### src/rtl/acore_debug_intf.sv
// acore_debug_intf: JTAG-side debug register block for the analog core.
// Word-addressed register file with registered one-cycle read data, address
// error pulses, CDR PI override controls and a programmable debug clock.
module acore_debug_intf #(
  parameter logic [31:0] ID_VALUE = 32'h0000_0001,
  parameter int          ADDR_W   = 8
) (
  input  logic              clk,
  input  logic              rstb,
  input  logic [ADDR_W-1:0] addr,
  input  logic              wr_en,
  input  logic [31:0]       wdata,
  input  logic              rd_en,
  output logic [31:0]       rdata,
  output logic              rd_valid,
  output logic              addr_err,
  output logic [15:0]       acore_ctrl,
  input  logic [15:0]       acore_stat,
  output logic [7:0]        cdr_pi_ext,
  output logic              cdr_ext_en,
  input  logic [7:0]        cdr_pi_stat,
  output logic              dbg_clk
);

  localparam logic [ADDR_W-1:0] ADDR_ID         = ADDR_W'(0);
  localparam logic [ADDR_W-1:0] ADDR_ACORE_CTRL = ADDR_W'(1);
  localparam logic [ADDR_W-1:0] ADDR_ACORE_STAT = ADDR_W'(2);
  localparam logic [ADDR_W-1:0] ADDR_CDR_CTRL   = ADDR_W'(3);
  localparam logic [ADDR_W-1:0] ADDR_CDR_STAT   = ADDR_W'(4);
  localparam logic [ADDR_W-1:0] ADDR_CLK_CFG    = ADDR_W'(5);
  localparam logic [ADDR_W-1:0] ADDR_SCRATCH    = ADDR_W'(6);

  // Configuration state
  logic [7:0]  clk_div;
  logic [7:0]  clk_high;
  logic        clk_en;
  logic [31:0] scratch;
  logic [7:0]  clk_cnt;

  // Decoded accesses and next-state values for the clock generator
  logic        addr_mapped;
  logic [31:0] rd_mux;
  logic        cfg_wr;
  logic [7:0]  div_eff;
  logic [7:0]  high_next;
  logic        en_next;
  logic [7:0]  cnt_next;
  logic        dbg_next;

  // Read multiplexer: current (pre-write) register contents, status sampled live
  always_comb begin
    rd_mux      = 32'h0;
    addr_mapped = 1'b1;
    case (addr)
      ADDR_ID:         rd_mux = ID_VALUE;
      ADDR_ACORE_CTRL: rd_mux = {16'h0, acore_ctrl};
      ADDR_ACORE_STAT: rd_mux = {16'h0, acore_stat};
      ADDR_CDR_CTRL:   rd_mux = {23'h0, cdr_ext_en, cdr_pi_ext};
      ADDR_CDR_STAT:   rd_mux = {24'h0, cdr_pi_stat};
      ADDR_CLK_CFG:    rd_mux = {15'h0, clk_en, clk_high, clk_div};
      ADDR_SCRATCH:    rd_mux = scratch;
      default: begin
        rd_mux      = 32'h0;
        addr_mapped = 1'b0;
      end
    endcase
  end

  // Debug clock next state: a CLK_CFG write restarts the counter at 0 and the
  // registered output is computed from the counter value it will hold next
  always_comb begin
    cfg_wr    = wr_en && (addr == ADDR_CLK_CFG);
    en_next   = cfg_wr ? wdata[16]    : clk_en;
    high_next = cfg_wr ? wdata[15:8]  : clk_high;
    div_eff   = (clk_div == 8'd0) ? 8'd1 : clk_div;
    cnt_next  = 8'd0;
    if (!cfg_wr && clk_en && (clk_cnt < div_eff - 8'd1)) begin
      cnt_next = clk_cnt + 8'd1;
    end
    // The counter never reaches P, so cnt < high is the same as cnt < min(high, P)
    dbg_next = en_next && (cnt_next < high_next);
  end

  // Register writes; read-only and unmapped addresses simply match nothing
  always_ff @(posedge clk) begin
    if (rstb) begin
      acore_ctrl <= 16'h0;
      cdr_pi_ext <= 8'h0;
      cdr_ext_en <= 1'b0;
      clk_div    <= 8'd1;
      clk_high   <= 8'd0;
      clk_en     <= 1'b0;
      scratch    <= 32'h0;
    end else if (wr_en) begin
      case (addr)
        ADDR_ACORE_CTRL: acore_ctrl <= wdata[15:0];
        ADDR_CDR_CTRL: begin
          cdr_pi_ext <= wdata[7:0];
          cdr_ext_en <= wdata[8];
        end
        ADDR_CLK_CFG: begin
          clk_div  <= wdata[7:0];
          clk_high <= wdata[15:8];
          clk_en   <= wdata[16];
        end
        ADDR_SCRATCH: scratch <= wdata;
        default: ;
      endcase
    end
  end

  // Read response and address-error pulse; rdata holds between reads
  always_ff @(posedge clk) begin
    if (rstb) begin
      rdata    <= 32'h0;
      rd_valid <= 1'b0;
      addr_err <= 1'b0;
    end else begin
      rd_valid <= rd_en;
      addr_err <= (rd_en || wr_en) && !addr_mapped;
      if (rd_en) begin
        rdata <= rd_mux;
      end
    end
  end

  // Debug clock counter and registered output
  always_ff @(posedge clk) begin
    if (rstb) begin
      clk_cnt <= 8'd0;
      dbg_clk <= 1'b0;
    end else begin
      clk_cnt <= cnt_next;
      dbg_clk <= dbg_next;
    end
  end

endmodule

### config.mk
export PLATFORM = ihp-sg13g2
export DESIGN_NAME = acore_debug_intf
export DESIGN_NICKNAME = d
export VERILOG_FILES = /design/src/rtl/acore_debug_intf.sv
export SDC_FILE = /design/constraint.sdc
export NUM_CORES = 1
export LEC_CHECK = 0
export BUFFER_PORTS_ARGS = -buffer_cell sg13g2_buf_2
export CAP_MARGIN = 10
export CORE_UTILIZATION = 60
export DETAILED_ROUTE_END_ITERATION = 10
export PLACE_DENSITY_LB_ADDON = 0.12
export SLEW_MARGIN = 20
export SYNTH_ARGS = -nofsm -noshare
export SYNTH_HDL_FRONTEND = slang
export SYNTH_SLANG_ARGS = --single-unit
export TNS_END_PERCENT = 5
### constraint.sdc
create_clock -name clk -period 4.33 [get_ports clk]
set_clock_uncertainty 0.1 [all_clocks]
set_input_delay 0.2165 -clock clk [delete_from_list [all_inputs] [get_ports clk]]
set_output_delay 0.2165 -clock clk [all_outputs]
set_load 0.1 [all_outputs]
======== Yosys cells after proc, flatten, opt, wreduce, memory -nomap -nowiden ========
Cells that the tools add are included.
operators by class
  add/subtract/negate cells ............... 2
  $mul .................................... 0
  divide/modulo/power cells ............... 0
  order comparisons ....................... 2
  eq/ne operators ......................... 6
  shifts and indexed selects .............. 0
  muxes and demuxes ....................... 6
  bitwise operators ....................... 0
  reductions and logical operators ........ 15
operators by type and width
  kind                   count
  $pmux W32 S7           1
  $eq A8 B3 Y1 const B   3
  $mux W8                3
  $eq A8 B2 Y1 const B   2
  $logic_not A8 Y1       2
  $lt A8 B8 Y1           2
  $add A8 B1 Y8 const B  1
  $eq A8 B1 Y1 const B   1
  $reduce_and A2 Y1      4
  $sub A8 B1 Y8 const B  1
  $reduce_or A7 Y1       1
  $logic_and A1 B1 Y1    5
  $logic_not A1 Y1       2
  $mux W1                2
  $logic_or A1 B1 Y1     1
storage, ports and cells
  flip-flop bits (word level) ............. 117
  latch bits .............................. 0
  bits in writable memories ............... 0
  ROM bits ................................ 0
  input port bits ......................... 68
  memories kept ........................... 0

======== Logic depth before layout (Yosys ltp) ========
Gate-level depths: netlist of run 1.
  depth after elaboration ................. 8
  depth in mapped cells ................... 11
  depth with buffers taken out ............ 8

======== Least setup slack after synthesis of run 1 ========
No wires, ideal clock.
  path kind ............................... input port to flip-flop
  start point ............................. input addr[1]
  end point ............................... register dbg_clk
  library setup time ...................... 0.121 ns
  arrival time ............................ 1.446 ns
  path slack .............................. 2.663 ns
  stages .................................. 10
  buffers on the path ..................... 2
  cell sequence ........................... or4_1 buf_4 nor4_1 buf_2 mux2_2 a22oi_1 nand4_1 o21ai_1 nor4_2 or3_1
between the ends
  word-level cells in the longest chain between the ends .. 8
  elaborated cells between the ends (all ways) .. 10
  those cells by class .................... order compare (1); eq/ne (1); mux (3); reduce/logical (5)
RTL lines
  element                            RTL line  RTL
  start: declaration                 10        input logic [ADDR_W-1:0] addr,
  $eq A8 B3 Y1 (*)                   72        cfg_wr = wr_en && (addr == ADDR_CLK_CFG);
  $logic_and A1 B1 Y1 (*)            72
  $logic_not A1 Y1                   77        if (!cfg_wr && clk_en && (clk_cnt < div_eff - 8'd1)) begin
  $logic_and A1 B1 Y1 (2 in series)  77
  $mux W8                            77
  $lt A8 B8 Y1                       81        dbg_next = en_next && (cnt_next < high_next);
  $logic_and A1 B1 Y1 (*)            81
  end signal: assignment             134       dbg_clk <= dbg_next;
  end: declaration                   22        output logic dbg_clk
Every way passes the cells marked *; elsewhere a longest branch is shown, timed or not.
A chain may end at the register's enable or synchronous reset.

======== Worst setup path in the final report of run 1 ========
  start point ............................. input addr[0]
  end point ............................... register scratch[30]
between the ends
  word-level cells in the longest chain between the ends .. 2
RTL lines
  element                      RTL line  RTL
  $eq A8 B3 Y1                 95        case (addr)
  $reduce_and A2 Y1 (no line)  --
  end signal: assignment       106       ADDR_SCRATCH: scratch <= wdata;
  end: declaration             37        logic [31:0] scratch;
Every way passes these cells.

==> flow_summary.toml, run 1 <==
[status]
status = "finished, violations left"
failed_checks = "fanout limit"

[detailed_routing]
vias = 6406
drt-total-wl_um = 28600
post_drt_wl_per_cell_um = 27.2
first_pass_iters = 4
antenna_left = 0
route.detailed.drc = 0
viasPerCell = 6.10
drtIter0Drc = 591

[pwr]
total_power_mw = 2.51
power_density_nw_per_um2 = 170
p_leak_nw = 346
vdd_ir_drop_max_uv = 2700

[floorplanning]
io-pin-count = 128
die_h_um = 173
start_util_pct = 61.0
nWellTaps = 0
num_rows = 36
core-area_um2 = 18700
dieArea_um2 = 29900
die_w_um = 173

[layout]
layout_commonest_cell = "nand2_1"
nFillCells = 730
final_area_um2 = 14800
diodes = 0
mostFrequentLayoutCells = "161 x nand2_1, 127 x buf_2, 117 x dfrbpq_1, 117 x tiehi, 96 x a21oi_1"
layout-drive-gt1-share_pct = 17.9
area_growth_pct = 29.5
nets = 1110

[synth]
netlist.area_leader.share_pct = 50.3
syn_area_um2 = 11400
ys_warn_count = 1
synth_area_leaders = "dfrbpq_1 50%, nand2_1 10%, a21oi_1 7.6%"
syn-instance-count = 708
avgSynthCellArea_um2 = 16.1
ys_types = 33
ys_seq_elements = 117
synth.largest_area_cell = "dfrbpq_1"
ys_seq_area_share_pct = 50.3

[timing]
tns_ns = 0
min_period_ns = 2.26
setup_viol = 0
fin_crit_sh_pct = 52.3
rsz0062_at_grt = "false"
hold_ws_ns = 0.0370
hold_violations = 0
worst_pin_slew_ns = 0.391
fmax_mhz = 442
slew-limit-headroom_pct = 84.4
drv_fanout = 1
maxSlewViolCount = 0

[setup_path]
crit_type = "in2reg"
critPathTopFamily = "buffers and inverters"
start_kind = "input pin"
worstPathCellList = "dlygate4sd3_1, buf_2, inv_1, nand3_1, nor2_2, and2_1, and2_1, buf_1, buf_1, nand2_1, a21oi_1, dlygate4sd3_1"
crit_buf_inv = 6
end_kind = "register"
crit_slowest_cell = "dlygate4sd3_1"
path_max_fanout = 8
max_stage_delay_ns = 0.37
arrival_ns = 2.48
cp.required_ns = 4.54

[clocking]
clockBufferDepth = 3
clk_pin_slew_ns = 0.04
root_buffer = "buf_4"
cts_buffers = 49
clkLatencyLatePin_ns = 0.43
numClockSinks = 117
tritoncts = "done"
htree_levels = 5

[place]
gp_congestion = 0.560
io_buffers = 127
hpwl_um = 20300
post_dp_cell_area_um2 = 13100

[global_routing]
grt-ovfl-total = 0
first_global_vias = 6291
grt_use_total_pct = 12.9
grt_max_degree = 17
antenna_found_initial = 0
grt_first_pass_wirelength_um = 44700

[min_path]
min-delay-path-class = "in2reg"

[job]
maxCapViolations = 0
==> cell usage after synthesis, drive strengths merged <==
| library cell | number |
|---|---|
| nand2 | 164 |
| dfrbpq | 117 |
| a21oi | 96 |
| buf | 63 |
| nor2 | 41 |
| a22oi | 37 |
| mux2 | 30 |
| o21ai | 30 |
| and2 | 20 |
| a221oi | 18 |
| inv | 16 |
| nand2b | 15 |
| nor3 | 11 |
| nor4 | 8 |
| a21o | 7 |
| nand3 | 7 |
| nor2b | 7 |
| xnor2 | 7 |
| nand4 | 4 |
| and3 | 2 |
| or2 | 2 |
| or3 | 2 |
| or4 | 2 |
| tiehi | 1 |
| xor2 | 1 |
==> per-stage QoR <==
stage	worst slack, ns	cells	util [%]
4_1_cts	2.16	1050	78.9
6_report	2.07	1051	79.0
3_5_place_dp	2.16	947	70.3
3_3_place_gp	2.27	947	70.3
5_1_grt	1.92	1051	79.0
2_1_floorplan	2.66	824	-
==> report_power, final <==
group | internal (mW) | total [mW] | switching (mW)
sequential | 1.47 | 1.47 | 0.00231
clock | 0.555 | 0.898 | 0.343
combinational | 0.0551 | 0.140 | 0.0844
total | 2.08 | 2.51 | 0.429
==> sequential cells by signal, indices dropped and copies added, names as in the netlist <==
| name | count |
|---|---|
| clk_div | 8 |
| acore_ctrl | 16 |
| rd_valid | 1 |
| cdr_pi_ext | 8 |
| clk_cnt | 8 |
| dbg_clk | 1 |
| clk_high | 8 |
| scratch | 32 |
| rdata | 32 |
| clk_en | 1 |
| cdr_ext_en | 1 |
| addr_err | 1 |
==> cell type report <==
| cell class | count | area [µm²] | area share, % |
|---|---|---|---|
| flip-flops and latches | 117 | 5730 | 38.8 |
| multi-input cells | 511 | 4880 | 33.1 |
| repair buffers | 230 | 2300 | 15.6 |
| clock buffers | 49 | 856 | 5.80 |
| tie cells | 117 | 849 | 5.75 |
| inverters | 16 | 87.1 | 0.590 |
| clock inverters | 11 | 59.9 | 0.406 |
==> cells by family (layout without fill, tap and decap cells) <==
kind of cell / after synthesis / after routing / synth area share, %
XOR/XNOR: 8 / 8 / 1.02
multiplexers: 30 / 30 / 4.82
other: 1 / 117 / 0.0637
buffers and inverters: 79 / 306 / 6.83
AO/OA/AOI/OAI: 188 / 188 / 16.6
AND/OR/NAND/NOR: 285 / 285 / 20.3
flip-flops: 117 / 117 / 50.3
==> worst register-to-register path, stage delays in order (launching register included) <==
cell and delay (ns):
dfrbpq_1 0.25, buf_1 0.16, and3_1 0.22, and2_1 0.14, and2_1 0.15, nand2_1 0.10, xnor2_1 0.14, nor4_1 0.19
nor4_2 0.09, or3_1 0.13
==> timing repair <==
action	4_1_cts	5_1_grt
hold endpoints to repair	77	1
hold buffers	43	1
gates resized for setup	0	0
setup endpoints to repair	0	0
setup buffers	0	0
==> worst paths after layout <==
kind | startpoint | end | slack (ns) | cells after the start
max | addr[0] | scratch[30] | 2.07 | 12
min | cdr_pi_stat[5] | rdata[5] | 0.04 | 5
max reg2reg | clk_cnt[2] | dbg_clk | 2.56 | 9
min reg2reg | clk_cnt[0] | clk_cnt[0] | 0.18 | 1
==> routing by layer <==
layer	vias up	wire, µm	global-route usage [%]
Metal2	2987	15300	36.3
Metal4	0	2030	0.601
Metal5	-	0	0
Metal1	3092	-	-
Metal3	327	11300	17.2
Power figures use the tool's default switching activity.
==> inputs of run 2 (changes only) <==
--- a/config.mk
+++ b/config.mk
@@ -7,7 +7,7 @@
 export LEC_CHECK = 0
 export BUFFER_PORTS_ARGS = -buffer_cell sg13g2_buf_2
 export CAP_MARGIN = 10
-export CORE_UTILIZATION = 60
+export CORE_UTILIZATION = 51
 export DETAILED_ROUTE_END_ITERATION = 10
 export PLACE_DENSITY_LB_ADDON = 0.12
 export SLEW_MARGIN = 20
==> constraint.sdc (replaced) <==
create_clock -name clk -period 1.96 [get_ports clk]
set_clock_uncertainty 0.1 [all_clocks]
set_input_delay 0.098 -clock clk [delete_from_list [all_inputs] [get_ports clk]]
set_output_delay 0.098 -clock clk [all_outputs]
set_load 0.1 [all_outputs]
==> flow_summary.toml, run 2 (synthesis gave the netlist of run 1 again) <==
[status]
status = "finished, violations left"
failed_checks = "fanout limit"

[clocking]
post-cts-setup-buffers = 0
clkLatencyLatePin_ns = 0.37
clockBufferDepth = 3
htree_levels = 5
root_buffer = "buf_8"
clk_pin_slew_ns = 0.02
cts_buffers = 49
numClockSinks = 117
tritoncts = "done"

[floorplanning]
nWellTaps = 0
die_w_um = 184
dieArea_um2 = 34000
die_h_um = 184
start_util_pct = 52.0
io-pin-count = 128
core-area_um2 = 21900
num_rows = 39

[layout]
mostFrequentLayoutCells = "161 x nand2_1, 130 x buf_2, 117 x dfrbpq_1, 117 x tiehi, 96 x a21oi_1"
regArea_um2 = 5730
finalNonFillerCells = 1059
top_regs = "rdata: 32 flops, scratch: 32 flops, acore_ctrl: 16 flops"
nFillCells = 1015
layout_commonest_cell = "nand2_1"
area_growth_pct = 36.2
diodes = 0
multiInputGateArea_um2 = 4880
nets = 1118
layout-drive-gt1-share_pct = 18.0

[pwr]
vdd_ir_drop_max_uv = 22000
p_leak_nw = 512
total_power_mw = 6.97
power_density_nw_per_um2 = 449

[global_routing]
first_global_vias = 6161
use_metal3_pct = 15.9
groute.layer.metal4.usage_pct = 0.198
metal2_usage_pct = 30.6
grt_first_pass_wirelength_um = 43400
grt-ovfl-total = 0
grt_use_total_pct = 11.2
grt_busiest_layer = "Metal2"
grt_max_degree = 17
antenna_found_initial = 0

[place]
gp_congestion = 0.572
io_buffers = 127
dp.cells = 950
hpwl_um = 20600

[setup_path]
ff2ff_path_depth = 9
r2r_slack_ns = 0.20
cp.required_ns = 2.11
crit-reg2reg-launch = "clk_cnt[0]"
path_max_fanout = 6
end_kind = "register"
crit_start = "clk_cnt[0]"
crit_top_cell = "a221oi_1"
worstPathCellList = "buf_1, nand2_1, a21o_1, a221oi_1, o21ai_1, a221oi_1, nor4_1, nor4_2, or3_1"
arrival_ns = 1.90
start_kind = "register"
max_stage_delay_ns = 0.25
crit_type = "reg2reg"
crit_slowest_cell = "a221oi_1"

[min_path]
min-delay-path-class = "in2reg"
hp-start = "addr[6]"
hold_depth = 4

[timing]
drv_fanout = 1
worst_pin_slew_ns = 0.264
setup_viol = 0
maxSlewViolCount = 0
min_period_ns = 1.76
fin_crit_sh_pct = 89.6
tns_ns = 0
hold_violations = 0
slew-limit-headroom_pct = 89.5
fmax_mhz = 570
rsz0062_at_grt = "false"

[detailed_routing]
post_drt_wl_per_cell_um = 26.4
first_pass_iters = 5
viasPerCell = 5.77
route.detailed.drc = 0
vias = 6109
drtIter0Drc = 341
antenna_left = 0
drt-total-wl_um = 28000

[job]
maxCapViolations = 0
[run 2: cell types whose count changed in the layout (fill, tap and decap cells not counted), sizes merged]
cell         before  now
dlygate4sd3      44   49
buf             235  238
[run 2: metal layers]
metal / vias to the layer above / routed length [µm]
Metal5: - / 0
Metal4: 0 / 1380
Metal3: 214 / 11300
Metal2: 2785 / 15300
Metal1: 3110 / -
[run 2: worst paths after layout]
path / end
setup / recovery: dbg_clk
hold / removal: addr_err
setup reg to reg: dbg_clk
hold reg to reg: scratch[12]
[run 2: final cells by class]
class                      count  area share (%)
clock inverter                11           0.386
multi-input combinational    511            31.4
clock buffer                  49            9.69
inverter                      16           0.561
tie                          117            5.47
sequential                   117            36.9
timing repair buffer         238            15.5
[run 2: report_power, final]
group          internal, mW  switching, mW
combinational         0.129          0.183
clock                  2.43          0.968
sequential             3.25        0.00512
total                  5.81           1.16
[run 2: worst max-delay path, delay by kind of cell (launching register included)]
family	cells	cell delay (ns)
compound gates	4	0.69
flops	1	0.24
simple gates	4	0.48
buf+inv	1	0.13
[run 2: what timing repair did]
item,4_1_cts,5_1_grt
endpoints found under the setup margin,0,0
hold buffers,49,0
resized for setup,0,0
endpoints found under the hold margin,94,0
[run 2: through the flow]
step                hold slack, ns  util [%]  instance area [µm²]  worst slack (ns)
global placement             0.175      60.0                13200             0.198
global route                0.0421      70.8                15500             0.116
CTS                        0.00335      70.8                15500             0.214
detailed placement           0.182      60.0                13200             0.181
floorplan                    0.104         -                12200             0.412
finish                      0.0296      70.8                15500             0.204
==> inputs of run 3 (changes only) <==
--- a/config.mk
+++ b/config.mk
@@ -7,9 +7,11 @@
 export LEC_CHECK = 0
 export BUFFER_PORTS_ARGS = -buffer_cell sg13g2_buf_2
 export CAP_MARGIN = 10
+export CORE_ASPECT_RATIO = 0.75
 export CORE_UTILIZATION = 51
 export DETAILED_ROUTE_END_ITERATION = 10
 export PLACE_DENSITY_LB_ADDON = 0.12
+export RECOVER_POWER = 50
 export SLEW_MARGIN = 20
 export SYNTH_ARGS = -nofsm -noshare
 export SYNTH_HDL_FRONTEND = slang
==> flow_summary.toml, run 3 (synthesis gave the netlist of run 1 again) <==
[floorplanning]
start_util_pct = 53.0
die_h_um = 164
nWellTaps = 0
io-pin-count = 128
core-area_um2 = 21500
die_w_um = 208
num_rows = 33
dieArea_um2 = 34100

[global_routing]
grt_max_degree = 17
grt-ovfl-total = 0
grt_use_total_pct = 11.1
antenna_found_initial = 0
first_global_vias = 6370
grt_first_pass_wirelength_um = 43900

[pwr]
pwr-share-seq_pct = 46.8
p_sw_mw = 1.15
power_density_nw_per_um2 = 448
clkPwrFrac_pct = 48.8
p_leak_nw = 477
pwr-share-comb_pct = 4.4
vdd_ir_drop_max_uv = 6190
power.internal_mw = 5.80
swShare_pct = 16.6
total_power_mw = 6.96

[timing]
worst_pin_slew_ns = 0.445
min_period_ns = 1.87
maxSlewViolCount = 0
drv_fanout = 1
slew-limit-headroom_pct = 82.3
fin_ws_ns = 0.0894
fmax_mhz = 535
fin_crit_sh_pct = 95.4
rsz0062_at_grt = "false"
hold_violations = 0
setup_viol = 0
tns_ns = 0

[status]
status = "finished, violations left"
failed_checks = "fanout limit"

[setup_path]
max_stage_delay_ns = 0.36
end_kind = "register"
path_max_fanout = 8
arrival_ns = 2.01
cp.required_ns = 2.10
r2r_slack_ns = 0.24
crit_start = "addr[1]"
crit_slowest_cell = "dlygate4sd3_1"
crit-reg2reg-launch = "clk_div[1]"
worstPathCellList = "dlygate4sd3_1, buf_2, or4_1, nor4_1, buf_2, mux2_2, a22oi_1, nand4_1, o21ai_1, nor4_2, or3_1"
start_kind = "input pin"
crit_type = "in2reg"
crit_top_cell = "buf_2"

[place]
gp_congestion = 0.570
dp_slack_ns = 0.0843
hpwl_um = 20800
io_buffers = 127

[layout]
layout_commonest_cell = "nand2_1"
nFillCells = 1012
diodes = 0
nets = 1127
layout-drive-gt1-share_pct = 12.2
top_regs = "rdata: 32 flops, scratch: 32 flops, acore_ctrl: 16 flops"
area_growth_pct = 36.2
mostFrequentLayoutCells = "162 x nand2_1, 125 x buf_1, 117 x dfrbpq_1, 117 x tiehi, 96 x a21oi_1"

[min_path]
min-delay-path-class = "in2reg"
hp-start = "cdr_pi_stat[2]"

[detailed_routing]
first_pass_iters = 4
post_drt_wl_per_cell_um = 26.3
viasPerCell = 5.75
drt-total-wl_um = 28100
route.detailed.drc = 0
vias = 6141
drtIter0Drc = 329
antenna_left = 0

[clocking]
root_buffer = "buf_8"
htree_levels = 5
clkLatencyLatePin_ns = 0.36
post-cts-setup-buffers = 0
cts_buffers = 49
clockBufferDepth = 3
tritoncts = "done"
clk_pin_slew_ns = 0.02
numClockSinks = 117

[job]
maxCapViolations = 0
==> run 3: changes by cell type in the layout (fill, tap and decap cells not counted), sizes merged <==
cell / change
buf: +6
dlygate4sd3: +3
==> run 3: layout make-up <==
type,instances,area [µm²],share of cell area (%)
flip-flops and latches,117,5730,36.9
multi-input cells,511,4880,31.4
repair buffers,247,2420,15.6
clock buffers,49,1500,9.69
tie cells,117,849,5.47
inverters,16,87.1,0.561
clock inverters,11,59.9,0.386
==> run 3: what timing repair did <==
item                       4_1_cts  5_1_grt
resized for setup                0        3
setup endpoints to repair        0        2
hold endpoints to repair        82        0
hold buffers                    52        0
==> run 3: metal layers <==
layer | routed length (µm) | vias up | track usage (%) | part of all wire, %
Metal1 | - | 3125 | - | -
Metal5 | 27 | - | 0 | 0.096
Metal2 | 14200 | 2854 | 27.1 | 51
Metal4 | 969 | 5 | 0.407 | 3.5
Metal3 | 12800 | 157 | 18.1 | 46
==> run 3: critical path, delay by kind of cell <==
family          cells  cell delay, ns
buf+inv             3            0.67
compound gates      2            0.23
mux                 1            0.23
simple gates        5            0.80
==> run 3: final timing paths <==
| check | cells past startpoint | end |
|---|---|---|
| worst min register to register | 2 | scratch[14] |
| worst max register to register | 7 | dbg_clk |
| worst max-delay path | 11 | dbg_clk |
| worst min-delay path | 5 | rdata[2] |
==> run 3: through the flow <==
step / utilization (%) / instances / hold WS (ns) / area (µm²)
6_report: 72.2 / 1068 / 0.0167 / 15500
5_1_grt: 72.2 / 1068 / 0.0146 / 15500
4_1_cts: 72.8 / 1068 / 0.000374 / 15600
3_5_place_dp: 61.5 / 956 / 0.177 / 13200
3_3_place_gp: 61.5 / 956 / 0.169 / 13200
2_1_floorplan: - / 824 / 0.104 / 12200
==> run 3: power by group through the flow <==
stage	Clock [mW]	Sequential (mW)	Combinational, mW
4_1_cts	3.40	3.25	0.300
6_report	3.40	3.25	0.306
3_5_place_dp	0	3.28	0.240
3_3_place_gp	0	3.28	0.239
5_1_grt	3.55	3.25	0.328
2_1_floorplan	0	3.32	0.0993
